--- src/rtl/uart_pkg.sv ---
// uart_pkg: shared types and helpers for the parametrised UART blocks.
// Provides FSM state encoding, parity mode constants and majority vote.
package uart_pkg;

  typedef enum logic [2:0] {
    ST_IDLE,
    ST_START,
    ST_DATA,
    ST_PARITY,
    ST_STOP
  } state_e;

  localparam int PARITY_NONE = 0;
  localparam int PARITY_EVEN = 1;
  localparam int PARITY_ODD  = 2;

  function automatic logic maj3(
    input logic a,
    input logic b,
    input logic c
  );
    return (a & b) | (a & c) | (b & c);
  endfunction

endpackage

--- src/rtl/uart_tick_gen.sv ---
// uart_tick_gen: oversample tick generator, one o_tick every i_div clocks.
// Ports: i_restart clears the count and latches i_div (0 treated as 1).
module uart_tick_gen #(
  parameter int NB_DIV = 16
) (
  input  logic              i_clk,
  input  logic              i_rst_n,
  input  logic              i_restart,
  input  logic [NB_DIV-1:0] i_div,
  output logic              o_tick
);

  logic [NB_DIV-1:0] cnt_q, cnt_d;
  logic [NB_DIV-1:0] div_q, div_d;
  logic              wrap;

  always_comb begin
    div_d = div_q;
    wrap  = (cnt_q == div_q - NB_DIV'(1));
    cnt_d = wrap ? '0 : cnt_q + NB_DIV'(1);
    if (i_restart) begin
      cnt_d = '0;
      div_d = (i_div == '0) ? NB_DIV'(1) : i_div;
    end
  end

  assign o_tick = wrap & ~i_restart;

  always_ff @(posedge i_clk or negedge i_rst_n) begin
    if (!i_rst_n) begin
      cnt_q <= '0;
      div_q <= NB_DIV'(1);
    end else begin
      cnt_q <= cnt_d;
      div_q <= div_d;
    end
  end

endmodule

--- src/rtl/uart_rx_param.sv ---
// uart_rx_param: parametrised UART receiver, majority-voted, valid/ready out.
// Ports: i_rx serial in, i_div tick divisor, o_data/o_valid/i_ready + flags.
module uart_rx_param #(
  parameter int NB_DATA     = 8,
  parameter int OVERSAMPLE  = 16,
  parameter int NB_DIV      = 16,
  parameter int PARITY_MODE = 0,
  parameter int NB_STOP     = 1
) (
  input  logic               i_clk,
  input  logic               i_rst_n,
  input  logic               i_en,
  input  logic [NB_DIV-1:0]  i_div,
  input  logic               i_rx,
  input  logic               i_ready,
  output logic [NB_DATA-1:0] o_data,
  output logic               o_valid,
  output logic               o_frame_err,
  output logic               o_parity_err,
  output logic               o_overrun,
  output logic               o_busy
);

  import uart_pkg::*;

  localparam int SW = $clog2(OVERSAMPLE);
  localparam int BW = (NB_DATA > 1) ? $clog2(NB_DATA) : 1;

  localparam logic [SW-1:0] S_V0  = SW'(OVERSAMPLE / 2 - 1);
  localparam logic [SW-1:0] S_V1  = SW'(OVERSAMPLE / 2);
  localparam logic [SW-1:0] S_V2  = SW'(OVERSAMPLE / 2 + 1);
  localparam logic [SW-1:0] S_END = SW'(OVERSAMPLE - 1);
  localparam logic [BW-1:0] B_LAST = BW'(NB_DATA - 1);
  localparam logic          STOP_LAST = 1'(NB_STOP - 1);
  localparam logic          PAR_INV = (PARITY_MODE == PARITY_ODD);

  state_e state_q, state_d;

  logic rx_s1_q, rx_s2_q, rx_prev_q;

  logic [SW-1:0]      samp_q, samp_d;
  logic [BW-1:0]      bit_q, bit_d;
  logic               stop_q, stop_d;
  logic               s0_q, s0_d;
  logic               s1_q, s1_d;
  logic [NB_DATA-1:0] shift_q, shift_d;
  logic               ferr_q, ferr_d;
  logic               perr_q, perr_d;

  logic [NB_DATA-1:0] data_q, data_d;
  logic               valid_q, valid_d;
  logic               oferr_q, oferr_d;
  logic               operr_q, operr_d;
  logic               ovr_q, ovr_d;

  logic tick, restart, fall, vote;
  logic vote_tick, end_tick;
  logic done, done_ferr;

  uart_tick_gen #(
    .NB_DIV (NB_DIV)
  ) u_tick (
    .i_clk     (i_clk),
    .i_rst_n   (i_rst_n),
    .i_restart (restart),
    .i_div     (i_div),
    .o_tick    (tick)
  );

  assign fall      = rx_prev_q & ~rx_s2_q;
  assign vote      = maj3(s0_q, s1_q, rx_s2_q);
  assign vote_tick = tick && (samp_q == S_V2);
  assign end_tick  = tick && (samp_q == S_END);

  always_comb begin
    state_d   = state_q;
    samp_d    = samp_q;
    bit_d     = bit_q;
    stop_d    = stop_q;
    s0_d      = s0_q;
    s1_d      = s1_q;
    shift_d   = shift_q;
    ferr_d    = ferr_q;
    perr_d    = perr_q;
    restart   = 1'b0;
    done      = 1'b0;
    done_ferr = ferr_q | ~vote;

    if (tick) begin
      samp_d = (samp_q == S_END) ? '0 : samp_q + SW'(1);
      if (samp_q == S_V0) s0_d = rx_s2_q;
      if (samp_q == S_V1) s1_d = rx_s2_q;
    end

    if (!i_en) begin
      state_d = ST_IDLE;
    end else begin
      unique case (state_q)
        ST_IDLE: begin
          if (fall) begin
            state_d = ST_START;
            restart = 1'b1;
            samp_d  = '0;
            ferr_d  = 1'b0;
            perr_d  = 1'b0;
          end
        end
        ST_START: begin
          if (vote_tick && vote) begin
            state_d = ST_IDLE;
          end else if (end_tick) begin
            state_d = ST_DATA;
            bit_d   = '0;
          end
        end
        ST_DATA: begin
          if (vote_tick) begin
            shift_d = {vote, shift_q[NB_DATA-1:1]};
          end
          if (end_tick) begin
            if (bit_q == B_LAST) begin
              state_d = (PARITY_MODE != PARITY_NONE)
                      ? ST_PARITY : ST_STOP;
              stop_d  = 1'b0;
            end else begin
              bit_d = bit_q + BW'(1);
            end
          end
        end
        ST_PARITY: begin
          if (vote_tick) begin
            perr_d = vote ^ (^shift_q) ^ PAR_INV;
          end
          if (end_tick) begin
            state_d = ST_STOP;
            stop_d  = 1'b0;
          end
        end
        ST_STOP: begin
          if (vote_tick) begin
            if (!vote) ferr_d = 1'b1;
            // Completing at mid-stop lets the next start edge be caught.
            if (stop_q == STOP_LAST) begin
              done    = 1'b1;
              state_d = ST_IDLE;
            end
          end else if (end_tick) begin
            stop_d = 1'b1;
          end
        end
        default: state_d = ST_IDLE;
      endcase
    end
  end

  always_comb begin
    data_d  = data_q;
    valid_d = valid_q;
    oferr_d = oferr_q;
    operr_d = operr_q;
    ovr_d   = ovr_q;
    if (valid_q && i_ready) begin
      valid_d = 1'b0;
      ovr_d   = 1'b0;
    end
    if (done) begin
      if (!valid_q || i_ready) begin
        data_d  = shift_q;
        oferr_d = done_ferr;
        operr_d = perr_q;
        valid_d = 1'b1;
      end else begin
        ovr_d = 1'b1;
      end
    end
  end

  always_ff @(posedge i_clk or negedge i_rst_n) begin
    if (!i_rst_n) begin
      state_q   <= ST_IDLE;
      rx_s1_q   <= 1'b1;
      rx_s2_q   <= 1'b1;
      rx_prev_q <= 1'b1;
      samp_q    <= '0;
      bit_q     <= '0;
      stop_q    <= 1'b0;
      s0_q      <= 1'b1;
      s1_q      <= 1'b1;
      shift_q   <= '0;
      ferr_q    <= 1'b0;
      perr_q    <= 1'b0;
      data_q    <= '0;
      valid_q   <= 1'b0;
      oferr_q   <= 1'b0;
      operr_q   <= 1'b0;
      ovr_q     <= 1'b0;
    end else begin
      state_q   <= state_d;
      rx_s1_q   <= i_rx;
      rx_s2_q   <= rx_s1_q;
      rx_prev_q <= rx_s2_q;
      samp_q    <= samp_d;
      bit_q     <= bit_d;
      stop_q    <= stop_d;
      s0_q      <= s0_d;
      s1_q      <= s1_d;
      shift_q   <= shift_d;
      ferr_q    <= ferr_d;
      perr_q    <= perr_d;
      data_q    <= data_d;
      valid_q   <= valid_d;
      oferr_q   <= oferr_d;
      operr_q   <= operr_d;
      ovr_q     <= ovr_d;
    end
  end

  assign o_data       = data_q;
  assign o_valid      = valid_q;
  assign o_frame_err  = oferr_q;
  assign o_parity_err = operr_q;
  assign o_overrun    = ovr_q;
  assign o_busy       = (state_q != ST_IDLE);

endmodule

--- config.mk ---
export PLATFORM = asap7
export DESIGN_NAME = uart_rx_param
export DESIGN_NICKNAME = d
export VERILOG_FILES = /design/src/rtl/uart_pkg.sv /design/src/rtl/uart_tick_gen.sv /design/src/rtl/uart_rx_param.sv
export SDC_FILE = /design/constraint.sdc
export NUM_CORES = 1
export LEC_CHECK = 0
export ABC_AREA = 1
export BUFFER_PORTS_ARGS = -buffer_cell BUFx2_ASAP7_75t_R
export CORE_MARGIN = 1
export CORE_UTILIZATION = 45
export CORNER = BC
export DETAILED_ROUTE_END_ITERATION = 8
export PLACE_DENSITY = 0.63
export SKIP_CTS_REPAIR_TIMING = 1
export SLEW_MARGIN = 20
export SYNTH_ARGS = -nofsm -noshare
export SYNTH_HDL_FRONTEND = slang
export SYNTH_SLANG_ARGS = --single-unit
--- constraint.sdc ---
# times in ps, capacitances in fF
create_clock -name i_clk -period 435 [get_ports i_clk]
set_input_delay 87 -clock i_clk [delete_from_list [all_inputs] [get_ports i_clk]]
set_output_delay 87 -clock i_clk [all_outputs]
set_load 10 [all_outputs]
======== Word level (Yosys, flattened, before mapping) ========
Cells that the tools add are included.
cells by class
  add/sub/neg operators ................... 4
  equality and inequality tests ........... 29
  mux-type cells .......................... 48
  bitwise logic cells ..................... 12
  reductions and logical operators ........ 23
operator list
  kind                     count
  $mux W16                 3
  $mux W3                  13
  $ne A2 B2 Y1 const B     12
  $mux W1                  22
  $mux W4                  5
  $ne A3 B3 Y1 const B     6
  $add A16 B1 Y16 const B  1
  $eq A16 B16 Y1           1
  $logic_not A16 Y1        1
  $sub A16 B1 Y16 const B  1
  $pmux W3 S5              1
  $reduce_and A7 Y1        2
  $eq A4 B4 Y1 const B     3
  $reduce_xor A8 Y1        1
  $eq A3 B2 Y1 const B     2
  $eq A3 B3 Y1 const B     2
  $pmux W3 S2              1
  $reduce_and A2 Y1        3
  $reduce_and A6 Y1        1
  $reduce_bool A2 Y1       3
  $reduce_bool A3 Y1       2
  $and A1 B1 Y1            5
  $reduce_and A5 Y1        1
  $add A4 B1 Y4 const B    1
  15 further kinds         23
word-level totals
  register bits ........................... 70
  bits of input ports ..................... 21
  output and inout bits ................... 13
  word-level logic and storage cells ...... 135

======== Logic depth before layout (Yosys ltp) ========
Gate-level depths: netlist of run 1.
  depth in word-level cells ............... 12
  gate-level depth with buffers ........... 16
  gate-level depth less buffers ........... 15

======== Hierarchy ========
From an unflattened synthesis of run 1, not the netlist that was laid out.
second synthesis, totals
  cell total of the unflattened synthesis .. 516
  area total of the unflattened synthesis .. 72.142 µm²
modules (own cells, without submodules)
  module         times used  cells each  area each (µm²)  sequential area each (µm²)
  uart_tick_gen  1           301         40.255           12.131
  uart_rx_param  1           215         31.886           14.405

======== Worst setup path before layout of run 1 ========
OpenSTA, ideal clock, no wires.
  path kind ............................... register to register
  from .................................... reg u_tick.div_q[6]
  to ...................................... reg shift_q[6]
  library setup time ...................... 14.6 ps
  arrival time ............................ 280.1 ps
  path slack .............................. 140.3 ps
  stages on the path, launching flop included .. 14
  buffers on the path ..................... 2
  period minus slack after synthesis ...... 294.7 ps
  cell sequence ........................... DFFASRHQNx1 -> NAND2x1 -> NOR2x2 -> NAND3x1 -> NOR2x1 -> XOR2x2 -> NAND2x1 -> NOR2x2 -> NAND3x2 -> OR4x1 -> BUFx4f -> BUFx6f -> NOR2x1 -> AO21x2
on the way
  longest elaborated chain between the ends .. 5
RTL lines
  item                                RTL line              source
  start, declared                     uart_tick_gen.sv:14   logic [NB_DIV-1:0] div_q, div_d;
  start signal, assigned              uart_tick_gen.sv:35   div_q <= div_d;
  $sub A16 B1 Y16                     uart_tick_gen.sv:19   wrap = (cnt_q == div_q - NB_DIV'(1));
  $eq A16 B16 Y1                      uart_tick_gen.sv:19
  $and A1 B1 Y1                       uart_tick_gen.sv:27   assign o_tick = wrap & ~i_restart;
  $logic_and A1 B1 Y1                 uart_rx_param.sv:72   assign vote_tick = tick && (samp_q == S_V2);
  $reduce_and A3 Y1 (no source line)  --
  end signal, assigned                uart_rx_param.sv:207  shift_q <= shift_d;
  end, declared                       uart_rx_param.sv:46   logic [NB_DATA-1:0] shift_q, shift_d;
No other way between the ends.
A chain may end at the register's enable or synchronous reset.

======== Final worst setup path of run 1 ========
  from .................................... reg u_tick.div_q[1]
  to ...................................... reg shift_q[4]
The elaborated chain is that of the path after synthesis.

==> impl_results.html, run 1 <==
<table>
<tr><th>Metric</th><th>Value</th></tr>
<tr><th colspan="2">GRT</th></tr>
<tr><td>Number of global-route vias before repair</td><td>approximately 4600</td></tr>
<tr><td>Pin count of the biggest net entering global routing</td><td>37</td></tr>
<tr><td>Overall global routing resource usage</td><td>0.0752</td></tr>
<tr><td>First-pass GRT wire length</td><td>2.08 mm</td></tr>
<tr><td>Aggregate global routing overflow</td><td>0</td></tr>
<tr><th colspan="2">STA</th></tr>
<tr><td>Final Worst Setup Slack</td><td>between 70 and 80 ps</td></tr>
<tr><td>Worst relative slew slack</td><td>0.567</td></tr>
<tr><td>Achievable frequency</td><td>roughly 2.8 GHz</td></tr>
<tr><td>Setup repair after global routing missed its margin</td><td>false</td></tr>
<tr><td>Final Max Tran Viols</td><td>0</td></tr>
<tr><td>Setup TNS</td><td>0 ps</td></tr>
<tr><td>Worst clock skew</td><td>between 2 and 3 ps</td></tr>
<tr><td>Slew at the pin closest to its max-slew limit</td><td>139 ps</td></tr>
<tr><td>Endpoints failing setup</td><td>0</td></tr>
<tr><td>Final hold viol count</td><td>0</td></tr>
<tr><td>Final worst path period need</td><td>between 300 and 400 ps</td></tr>
<tr><td>Share of the clock period used by the worst path after layout</td><td>0.831</td></tr>
<tr><td>Smallest hold slack</td><td>between 30 and 40 ps</td></tr>
<tr><th colspan="2">Setup path</th></tr>
<tr><td>FF-to-FF setup slack</td><td>between 70 and 80 ps</td></tr>
<tr><td>Cell seen most often among critical-path stages</td><td>NAND2x2</td></tr>
<tr><td>Crit path launch type</td><td>register</td></tr>
<tr><td>WS Path Type</td><td>reg2reg</td></tr>
<tr><td>Worst endpoint required time</td><td>roughly 470 ps</td></tr>
<tr><td>Logic depth of the worst register-to-register path</td><td>11</td></tr>
<tr><td>Logic depth of the worst setup path including buffers</td><td>11</td></tr>
<tr><td>Startpoint of the worst-slack reg-to-reg timing path</td><td>u_tick.div_q[1]</td></tr>
<tr><td>Crit Reg-Reg Endpoint</td><td>shift_q[4]</td></tr>
<tr><td>Worst-path maximum fanout</td><td>16</td></tr>
<tr><td>CP arrival</td><td>about 400 ps</td></tr>
<tr><td>Critical path's largest stage delay</td><td>approximately 68 ps</td></tr>
<tr><td>Buf/Inv on CP</td><td>0</td></tr>
<tr><td>Crit path max-delay family</td><td>simple AND/OR/NAND/NOR gates</td></tr>
<tr><td>Slowest CP cell</td><td>DFFASRHQNx1</td></tr>
<tr><td>CP endpoint kind</td><td>register</td></tr>
<tr><td>Cells traversed along the worst timing path</td><td>NAND2x2 &gt; NOR2x2 &gt; NAND2x2 &gt; NOR3x2 &gt; OAI21x1 &gt; NAND2x2 &gt; NOR2x2 &gt; NAND3x2 &gt; OR4x1 &gt; NOR2x1 &gt; AO21x1</td></tr>
<tr><th colspan="2">Yosys</th></tr>
<tr><td>Number of register bits inferred by synthesis</td><td>70</td></tr>
<tr><td>Post-synthesis instance area</td><td>roughly 74 sq um</td></tr>
<tr><td>Post-synthesis instance total</td><td>around 560</td></tr>
<tr><td>Unique masters post-synth</td><td>31</td></tr>
<tr><td>Warning count from the yosys run</td><td>1</td></tr>
<tr><td>Synthesized area divided by synthesized cell count</td><td>~0.13 sq um</td></tr>
<tr><td>Proportion of synthesized chip area in sequential cells</td><td>0.360</td></tr>
<tr><th colspan="2">Drt</th></tr>
<tr><td>Mean number of vias per cell</td><td>between 6 and 7</td></tr>
<tr><td>Drt wl/cell</td><td>around 1.6 um</td></tr>
<tr><td>Via count</td><td>about 4700</td></tr>
<tr><td>Wire length after detailed routing</td><td>1.24 mm</td></tr>
<tr><td>DR DRC count</td><td>0</td></tr>
<tr><td>Number of routed nets with antenna violations</td><td>0</td></tr>
<tr><td>First-pass detailed-route iteration total</td><td>3</td></tr>
<tr><td>First DRT Iteration DRCs</td><td>96</td></tr>
<tr><th colspan="2">Clock network</th></tr>
<tr><td>Maximum buffer depth of the clock tree</td><td>2</td></tr>
<tr><td>Clock transition at path regs</td><td>about 19 ps</td></tr>
<tr><td>Master cell of the clock root buffer</td><td>BUFx4</td></tr>
<tr><td>TritonCTS clock tree</td><td>done</td></tr>
<tr><td>Clock latency at the later pin of the worst-skew pair</td><td>around 48 ps</td></tr>
<tr><td>Clock H-tree levels</td><td>3</td></tr>
<tr><td>Number of sinks driven by the clock tree</td><td>70</td></tr>
<tr><td>Clock buffer count from CTS</td><td>9</td></tr>
<tr><th colspan="2">Place</th></tr>
<tr><td>Last weighted congestion value of the routability-driven placer</td><td>0.552</td></tr>
<tr><td>Final HPWL DP</td><td>984 um</td></tr>
<tr><td>Cell count after placement</td><td>~740</td></tr>
<tr><td>Buffers on Ports</td><td>33</td></tr>
<tr><td>Post-placement worst setup slack</td><td>~77 ps</td></tr>
<tr><th colspan="2">Floorplanning</th></tr>
<tr><td>Chip width</td><td>14.8 um</td></tr>
<tr><td>Floorplan die area</td><td>between 200 and 250 sq um</td></tr>
<tr><td>Effective utilization at floorplan</td><td>0.456</td></tr>
<tr><td>Core Footprint</td><td>approximately 160 sq um</td></tr>
<tr><td>Number of rows created at floorplan</td><td>47</td></tr>
<tr><td>Chip height</td><td>about 15 um</td></tr>
<tr><td>Total I/O pin count</td><td>34</td></tr>
<tr><th colspan="2">Final layout</th></tr>
<tr><td>Top library cells by usage in the layout, fill and taps aside</td><td>INVx1 (89), NOR2x1 (80), DFFASRHQNx1 (70), TIEHIx1 (70), NAND2x1 (57)</td></tr>
<tr><td>Fill cell instance count of the final layout</td><td>around 860</td></tr>
<tr><td>Layout Utilization</td><td>0.508</td></tr>
<tr><td>Final antenna diode count</td><td>0</td></tr>
<tr><td>Most common cell after layout, fill and taps aside</td><td>INVx1</td></tr>
<tr><td>Final non-filler cell total</td><td>around 760</td></tr>
<tr><td>Area growth from synthesis to layout</td><td>11.5%</td></tr>
<tr><td>Share of post-route cells with drive strength above 1</td><td>0.192</td></tr>
<tr><td>Final layout net count</td><td>approximately 680</td></tr>
<tr><th colspan="2">Worst hold path</th></tr>
<tr><td>Worst Hold Path Cells</td><td>1</td></tr>
<tr><td>Hold Crit Start</td><td>rx_s1_q</td></tr>
<tr><td>Worst min-delay path endpoint</td><td>rx_s2_q</td></tr>
<tr><td>Worst min-delay path class</td><td>reg2reg</td></tr>
<tr><th colspan="2">Power and ir drop</th></tr>
<tr><td>Leakage</td><td>41.9 nW</td></tr>
<tr><td>Maximum VDD drop</td><td>2.31 mV</td></tr>
<tr><td>Power Dens Cells</td><td>~9300 nW/um^2</td></tr>
<tr><th colspan="2">Flow run</th></tr>
<tr><td>Total of max-cap violations</td><td>0</td></tr>
<tr><th colspan="2">Run status</th></tr>
<tr><td>Outcome</td><td>finished clean</td></tr>
</table>
[metrics by stage]
stage / power, mW / cell area, sq um
after floorplan: 0.557 / 76.7
after global placement: 0.581 / 80.1
after detailed placement: 0.585 / 80.1
after CTS: 0.766 / 82.2
after global routing: 0.791 / 82.2
final: 0.761 / 82.2
[logic make-up after synthesis]
kind of cell / synth area share
XOR/XNOR: 0.0720
flip-flops: 0.360
buffers and inverters: 0.0787
adder cells (fa/ha/maj): 0.00178
AND/OR/NAND/NOR: 0.327
other: 0.000593
AO/OA/AOI/OAI: 0.160
[power by group]
| group | internal (mW) | switching (mW) |
|---|---|---|
| Clock | 0.0836 | 0.0991 |
| Sequential | 0.201 | 0.0461 |
| Combinational | 0.141 | 0.189 |
| Total | 0.426 | 0.335 |
[synthesized netlist by cell type]
| master | n | share of area |
|---|---|---|
| AND2x2 | 11 | 0.013 |
| AND3x1 | 30 | 0.036 |
| AND4x1 | 3 | 0.0042 |
| AO21x1 | 46 | 0.055 |
| AO21x2 | 3 | 0.0042 |
| AOI21x1 | 19 | 0.030 |
| AOI22x1 | 3 | 0.0059 |
| BUFx2 | 9 | 0.0089 |
| BUFx3 | 5 | 0.0059 |
| BUFx4f | 2 | 0.0032 |
| BUFx6f | 4 | 0.0079 |
| DFFASRHQNx1 | 70 | 0.36 |
| INVx1 | 89 | 0.053 |
| MAJx2 | 1 | 0.0018 |
| NAND2x1 | 57 | 0.068 |
| NAND2x2 | 11 | 0.022 |
| NAND3x1 | 13 | 0.028 |
| NAND3x2 | 1 | 0.0040 |
| NOR2x1 | 80 | 0.095 |
| NOR2x2 | 7 | 0.014 |
| NOR3x1 | 12 | 0.026 |
| NOR3x2 | 1 | 0.0040 |
| OA21x2 | 7 | 0.0097 |
| OAI21x1 | 35 | 0.055 |
| OR2x2 | 2 | 0.0024 |
| OR4x1 | 6 | 0.0083 |
| OR5x1 | 2 | 0.0032 |
| TIEHIx1 | 1 | 0.00059 |
| XNOR2x1 | 1 | 0.0024 |
| XNOR2x2 | 7 | 0.015 |
| XOR2x2 | 25 | 0.054 |
[area by class of cell]
cell class	count	area, sq um	share of cell area
well taps	94	2.74	0.0334
flip-flops and latches	70	26.5	0.323
clock inverters	5	0.685	0.00834
tie cells	70	3.06	0.0373
repair buffers	35	2.58	0.0314
multi-input cells	383	41.3	0.503
inverters	89	3.89	0.0474
clock buffers	11	1.33	0.0161
[routing by layer]
metal	up-vias	global-route usage	wire length [um]
M7	-	0	0
M6	0	0	0
M5	0	0.0236	26
M4	23	0.0188	71
M3	146	0.160	647
M2	2638	0.163	494
M1	1897	-	-
[worst max path at each step]
stage / from / endpoint / slack [ps]
after floorplan: u_tick.div_q[6] / shift_q[6] / 140
after global placement: u_tick.div_q[1] / shift_q[6] / 83
after detailed placement: u_tick.div_q[1] / shift_q[4] / 77
after CTS: u_tick.div_q[1] / shift_q[4] / 74
after global routing: u_tick.div_q[1] / shift_q[4] / 60
final: u_tick.div_q[1] / shift_q[4] / 73
[sequential cells by signal, indices dropped and copies added, names as in the netlist]
register      flops
ferr_q            1
bit_q             3
rx_prev_q         1
o_frame_err       1
o_parity_err      1
shift_q           8
stop_q            1
samp_q            4
rx_s1_q           1
s1_q              1
o_valid           1
s0_q              1
rx_s2_q           1
perr_q            1
u_tick.div_q     16
u_tick.cnt_q     16
state_q           3
o_data            8
o_overrun         1
[worst register-to-register path, stage by stage, from the launching register on]
cell,delay [ps]
DFFASRHQNx1,68
NAND2x2,29
NOR2x2,35
NAND2x2,36
NOR3x2,23
OAI21x1,19
NAND2x2,12
NOR2x2,15
NAND3x2,16
OR4x1,63
NOR2x1,19
AO21x1,14
Power figures use the tool's default switching activity.
==> inputs of run 2 (changes only) <==
--- a/config.mk
+++ b/config.mk
@@ -5,7 +5,7 @@
 export SDC_FILE = /design/constraint.sdc
 export NUM_CORES = 1
 export LEC_CHECK = 0
-export ABC_AREA = 1
+export ABC_AREA = 0
 export BUFFER_PORTS_ARGS = -buffer_cell BUFx2_ASAP7_75t_R
 export CORE_MARGIN = 1
 export CORE_UTILIZATION = 45
==> constraint.sdc (replaced) <==
# times in ps, capacitances in fF
create_clock -name i_clk -period 380 [get_ports i_clk]
set_input_delay 76 -clock i_clk [delete_from_list [all_inputs] [get_ports i_clk]]
set_output_delay 76 -clock i_clk [all_outputs]
set_load 10 [all_outputs]
==> impl_results.html, run 2 <==
<table>
<tr><th>Metric</th><th>Value</th></tr>
<tr><th colspan="2">Final layout</th></tr>
<tr><td>Area growth from synthesis to layout</td><td>14.7%</td></tr>
<tr><td>Layout Cell Area excl Fill</td><td>between 70 and 80 sq um</td></tr>
<tr><td>Registers with the highest flip-flop counts</td><td>u_tick.cnt_q x16, u_tick.div_q x16</td></tr>
<tr><td>Final layout net count</td><td>roughly 560</td></tr>
<tr><td>Final non-filler cell total</td><td>between 600 and 700</td></tr>
<tr><td>Fill cell instance count of the final layout</td><td>roughly 700</td></tr>
<tr><td>Final antenna diode count</td><td>0</td></tr>
<tr><td>Share of post-route cells with drive strength above 1</td><td>0.304</td></tr>
<tr><td>Layout Utilization</td><td>0.524</td></tr>
<tr><td>Top library cells by usage in the layout, fill and taps aside</td><td>DFFASRHQNx1 (70), TIEHIx1 (70), INVx1 (44)</td></tr>
<tr><th colspan="2">Clock network</th></tr>
<tr><td>Number of sinks driven by the clock tree</td><td>70</td></tr>
<tr><td>Clock latency at the later pin of the worst-skew pair</td><td>49 ps</td></tr>
<tr><td>Clock buffer count from CTS</td><td>9</td></tr>
<tr><td>Maximum buffer depth of the clock tree</td><td>2</td></tr>
<tr><td>Clock transition at path regs</td><td>18 ps</td></tr>
<tr><td>Master cell of the clock root buffer</td><td>BUFx4</td></tr>
<tr><td>Clock H-tree levels</td><td>3</td></tr>
<tr><td>TritonCTS clock tree</td><td>done</td></tr>
<tr><th colspan="2">Power and ir drop</th></tr>
<tr><td>Maximum VDD drop</td><td>around 4 mV</td></tr>
<tr><td>Flop pwr share</td><td>0.389</td></tr>
<tr><td>Fraction of power consumed by combinational cells</td><td>0.318</td></tr>
<tr><td>Internal cell power</td><td>between 0.4 and 0.5 mW</td></tr>
<tr><td>Power Dens Cells</td><td>10000 nW/um^2</td></tr>
<tr><td>Part of the total power dissipated in the clock network</td><td>0.293</td></tr>
<tr><td>Leakage</td><td>between 30 and 40 nW</td></tr>
<tr><td>Proportion of total power due to net switching</td><td>0.345</td></tr>
<tr><td>P_sw</td><td>roughly 0.25 mW</td></tr>
<tr><th colspan="2">STA</th></tr>
<tr><td>Slew at the pin closest to its max-slew limit</td><td>~130 ps</td></tr>
<tr><td>Final Max Tran Viols</td><td>0</td></tr>
<tr><td>Setup TNS</td><td>0 ps</td></tr>
<tr><td>Worst relative slew slack</td><td>0.591</td></tr>
<tr><td>Final hold viol count</td><td>0</td></tr>
<tr><td>Final worst path period need</td><td>between 300 and 400 ps</td></tr>
<tr><td>Achievable frequency</td><td>around 2.8 GHz</td></tr>
<tr><td>Share of the clock period used by the worst path after layout</td><td>0.936</td></tr>
<tr><td>Endpoints failing setup</td><td>0</td></tr>
<tr><td>Worst clock skew</td><td>approximately 4.5 ps</td></tr>
<tr><td>Setup repair after global routing missed its margin</td><td>false</td></tr>
<tr><th colspan="2">Place</th></tr>
<tr><td>Buffers on Ports</td><td>33</td></tr>
<tr><td>Instance area after placement</td><td>roughly 69 sq um</td></tr>
<tr><td>Last weighted congestion value of the routability-driven placer</td><td>0.529</td></tr>
<tr><td>Cell count after placement</td><td>between 600 and 700</td></tr>
<tr><td>Final HPWL DP</td><td>slightly below 900 um</td></tr>
<tr><th colspan="2">Drt</th></tr>
<tr><td>First DRT Iteration DRCs</td><td>87</td></tr>
<tr><td>Mean number of vias per cell</td><td>between 6 and 7</td></tr>
<tr><td>Drt wl/cell</td><td>around 1.8 um</td></tr>
<tr><td>Number of routed nets with antenna violations</td><td>0</td></tr>
<tr><td>Wire length after detailed routing</td><td>approximately 1.1 mm</td></tr>
<tr><td>DR DRC count</td><td>0</td></tr>
<tr><td>Via count</td><td>4200</td></tr>
<tr><td>First-pass detailed-route iteration total</td><td>3</td></tr>
<tr><th colspan="2">Floorplanning</th></tr>
<tr><td>Chip height</td><td>approximately 14 um</td></tr>
<tr><td>Total I/O pin count</td><td>34</td></tr>
<tr><td>Number of rows created at floorplan</td><td>43</td></tr>
<tr><td>Floorplan die area</td><td>189 sq um</td></tr>
<tr><td>Chip width</td><td>between 10 and 15 um</td></tr>
<tr><td>Core Footprint</td><td>136 sq um</td></tr>
<tr><td>Effective utilization at floorplan</td><td>0.457</td></tr>
<tr><th colspan="2">Yosys</th></tr>
<tr><td>Post-synthesis instance area</td><td>between 60 and 70 sq um</td></tr>
<tr><td>Warning count from the yosys run</td><td>1</td></tr>
<tr><td>Post-synthesis instance total</td><td>437</td></tr>
<tr><td>Number of register bits inferred by synthesis</td><td>70</td></tr>
<tr><td>Main area contributors after synthesis</td><td>DFFASRHQNx1 (43%), XNOR2x2 (5.7%), AND2x2 (4.8%)</td></tr>
<tr><td>Unique masters post-synth</td><td>37</td></tr>
<tr><td>Most numerous cell in the Yosys netlist</td><td>DFFASRHQNx1</td></tr>
<tr><td>Post-synthesis async set-or-reset flop share</td><td>1.00</td></tr>
<tr><td>Commonest cells post-synth</td><td>DFFASRHQNx1 (70), INVx1 (44), AND2x2 (34)</td></tr>
<tr><td>Top-area cell type share of the netlist area</td><td>0.427</td></tr>
<tr><td>Top flip-flop cell by instance count after synthesis</td><td>DFFASRHQNx1</td></tr>
<tr><td>Synthesized area divided by synthesized cell count</td><td>about 0.14 sq um</td></tr>
<tr><td>Proportion of synthesized chip area in sequential cells</td><td>0.427</td></tr>
<tr><td>Library cell with the largest summed area after synthesis</td><td>DFFASRHQNx1</td></tr>
<tr><th colspan="2">GRT</th></tr>
<tr><td>Pin count of the biggest net entering global routing</td><td>38</td></tr>
<tr><td>Number of global-route vias before repair</td><td>a little under 4000</td></tr>
<tr><td>Overall global routing resource usage</td><td>0.0758</td></tr>
<tr><td>First-pass GRT wire length</td><td>about 1.9 mm</td></tr>
<tr><td>Aggregate global routing overflow</td><td>0</td></tr>
<tr><th colspan="2">Setup path</th></tr>
<tr><td>CP endpoint kind</td><td>register</td></tr>
<tr><td>Worst endpoint required time</td><td>about 410 ps</td></tr>
<tr><td>Crit path launch type</td><td>register</td></tr>
<tr><td>WS Path Type</td><td>reg2reg</td></tr>
<tr><td>Worst-path maximum fanout</td><td>12</td></tr>
<tr><td>CP arrival</td><td>slightly below 400 ps</td></tr>
<tr><th colspan="2">Run status</th></tr>
<tr><td>Outcome</td><td>finished clean</td></tr>
<tr><th colspan="2">Flow run</th></tr>
<tr><td>Total of max-cap violations</td><td>0</td></tr>
<tr><th colspan="2">Worst hold path</th></tr>
<tr><td>Worst min-delay path class</td><td>in2reg</td></tr>
</table>
[run 2: cell count changes after synthesis, sizes merged, moves of 12 or more]
cell   change
NAND3     -14
NAND2     -40
INV       -45
AND2      +24
OAI21     -23
XOR2      -14
NOR2      -68
AO21      -23
OR3       +23
OR2       +12
XNOR2     +14
[run 2: area by class of cell]
class / instances / area [sq um] / share of cell area
Multi-Input combinational cell: 305 / 32.3 / 0.453
Tap cell: 86 / 2.51 / 0.0352
Sequential cell: 70 / 26.5 / 0.372
Clock inverter: 4 / 0.335 / 0.00470
Timing Repair Buffer: 41 / 3.16 / 0.0444
Inverter: 44 / 1.92 / 0.0270
Clock buffer: 12 / 1.50 / 0.0211
Tie cell: 70 / 3.06 / 0.0429
[run 2: cell families (layout without fill, tap and decap cells)]
group	after synthesis	after routing	synth area share
flops	70	70	0.427
simple gates	181	181	0.270
other cells	1	70	0.000704
fa+ha+maj	1	1	0.00211
buf+inv	61	101	0.0530
compound gates	90	90	0.162
xor+xnor	33	33	0.0851
[run 2: worst max-delay path, cell delays in order, from the launching register on]
cell and delay (ps):
DFFASRHQNx1 54, AND4x2 24, BUFx3 23, OR3x1 22, OA211x2 27, OR3x1 19, OR5x1 35, OR4x1 43
OR4x1 55, AND2x2 27, AOI21x1 9
[run 2: worst paths after layout]
kind                       slack, ps              end            start  cells after the start
setup reg to reg                  24        o_data[6]  u_tick.div_q[1]                     10
max in group asynchronous        250  u_tick.cnt_q[4]          i_rst_n                      2
setup / recovery                  24        o_data[6]  u_tick.div_q[1]                     10
min in group asynchronous         41         bit_q[0]          i_rst_n                      1
hold / removal                    27          rx_s1_q             i_rx                      1
hold reg to reg                   32          rx_s2_q          rx_s1_q                      1
[run 2: routing by layer]
layer	GRT usage	routed length [um]	up-vias	share of wire
M6	0	0	0	0
M4	0.0207	75	23	0.066
M2	0.171	448	2370	0.40
M3	0.154	577	181	0.51
M5	0.0253	26	0	0.023
M7	0	0	-	0
M1	-	-	1626	-
[run 2: power by group through the flow]
| stage | logic [mW] | registers [mW] | clock network (mW) |
|---|---|---|---|
| 2_1_floorplan | 0.202 | 0.278 | 0 |
| 3_3_place_gp | 0.227 | 0.285 | 0 |
| 3_5_place_dp | 0.227 | 0.285 | 0 |
| 4_1_cts | 0.228 | 0.279 | 0.213 |
| 5_1_grt | 0.238 | 0.281 | 0.222 |
| 6_report | 0.228 | 0.279 | 0.210 |
[run 2: stage by stage]
step,setup WS [ps],hold slack (ps),power [mW]
CTS,27.9,25.0,0.720
floorplan,54.8,30.8,0.480
finish,24.2,26.7,0.716
detailed placement,30.6,31.4,0.512
global placement,32.8,31.3,0.511
global route,15.6,23.0,0.741
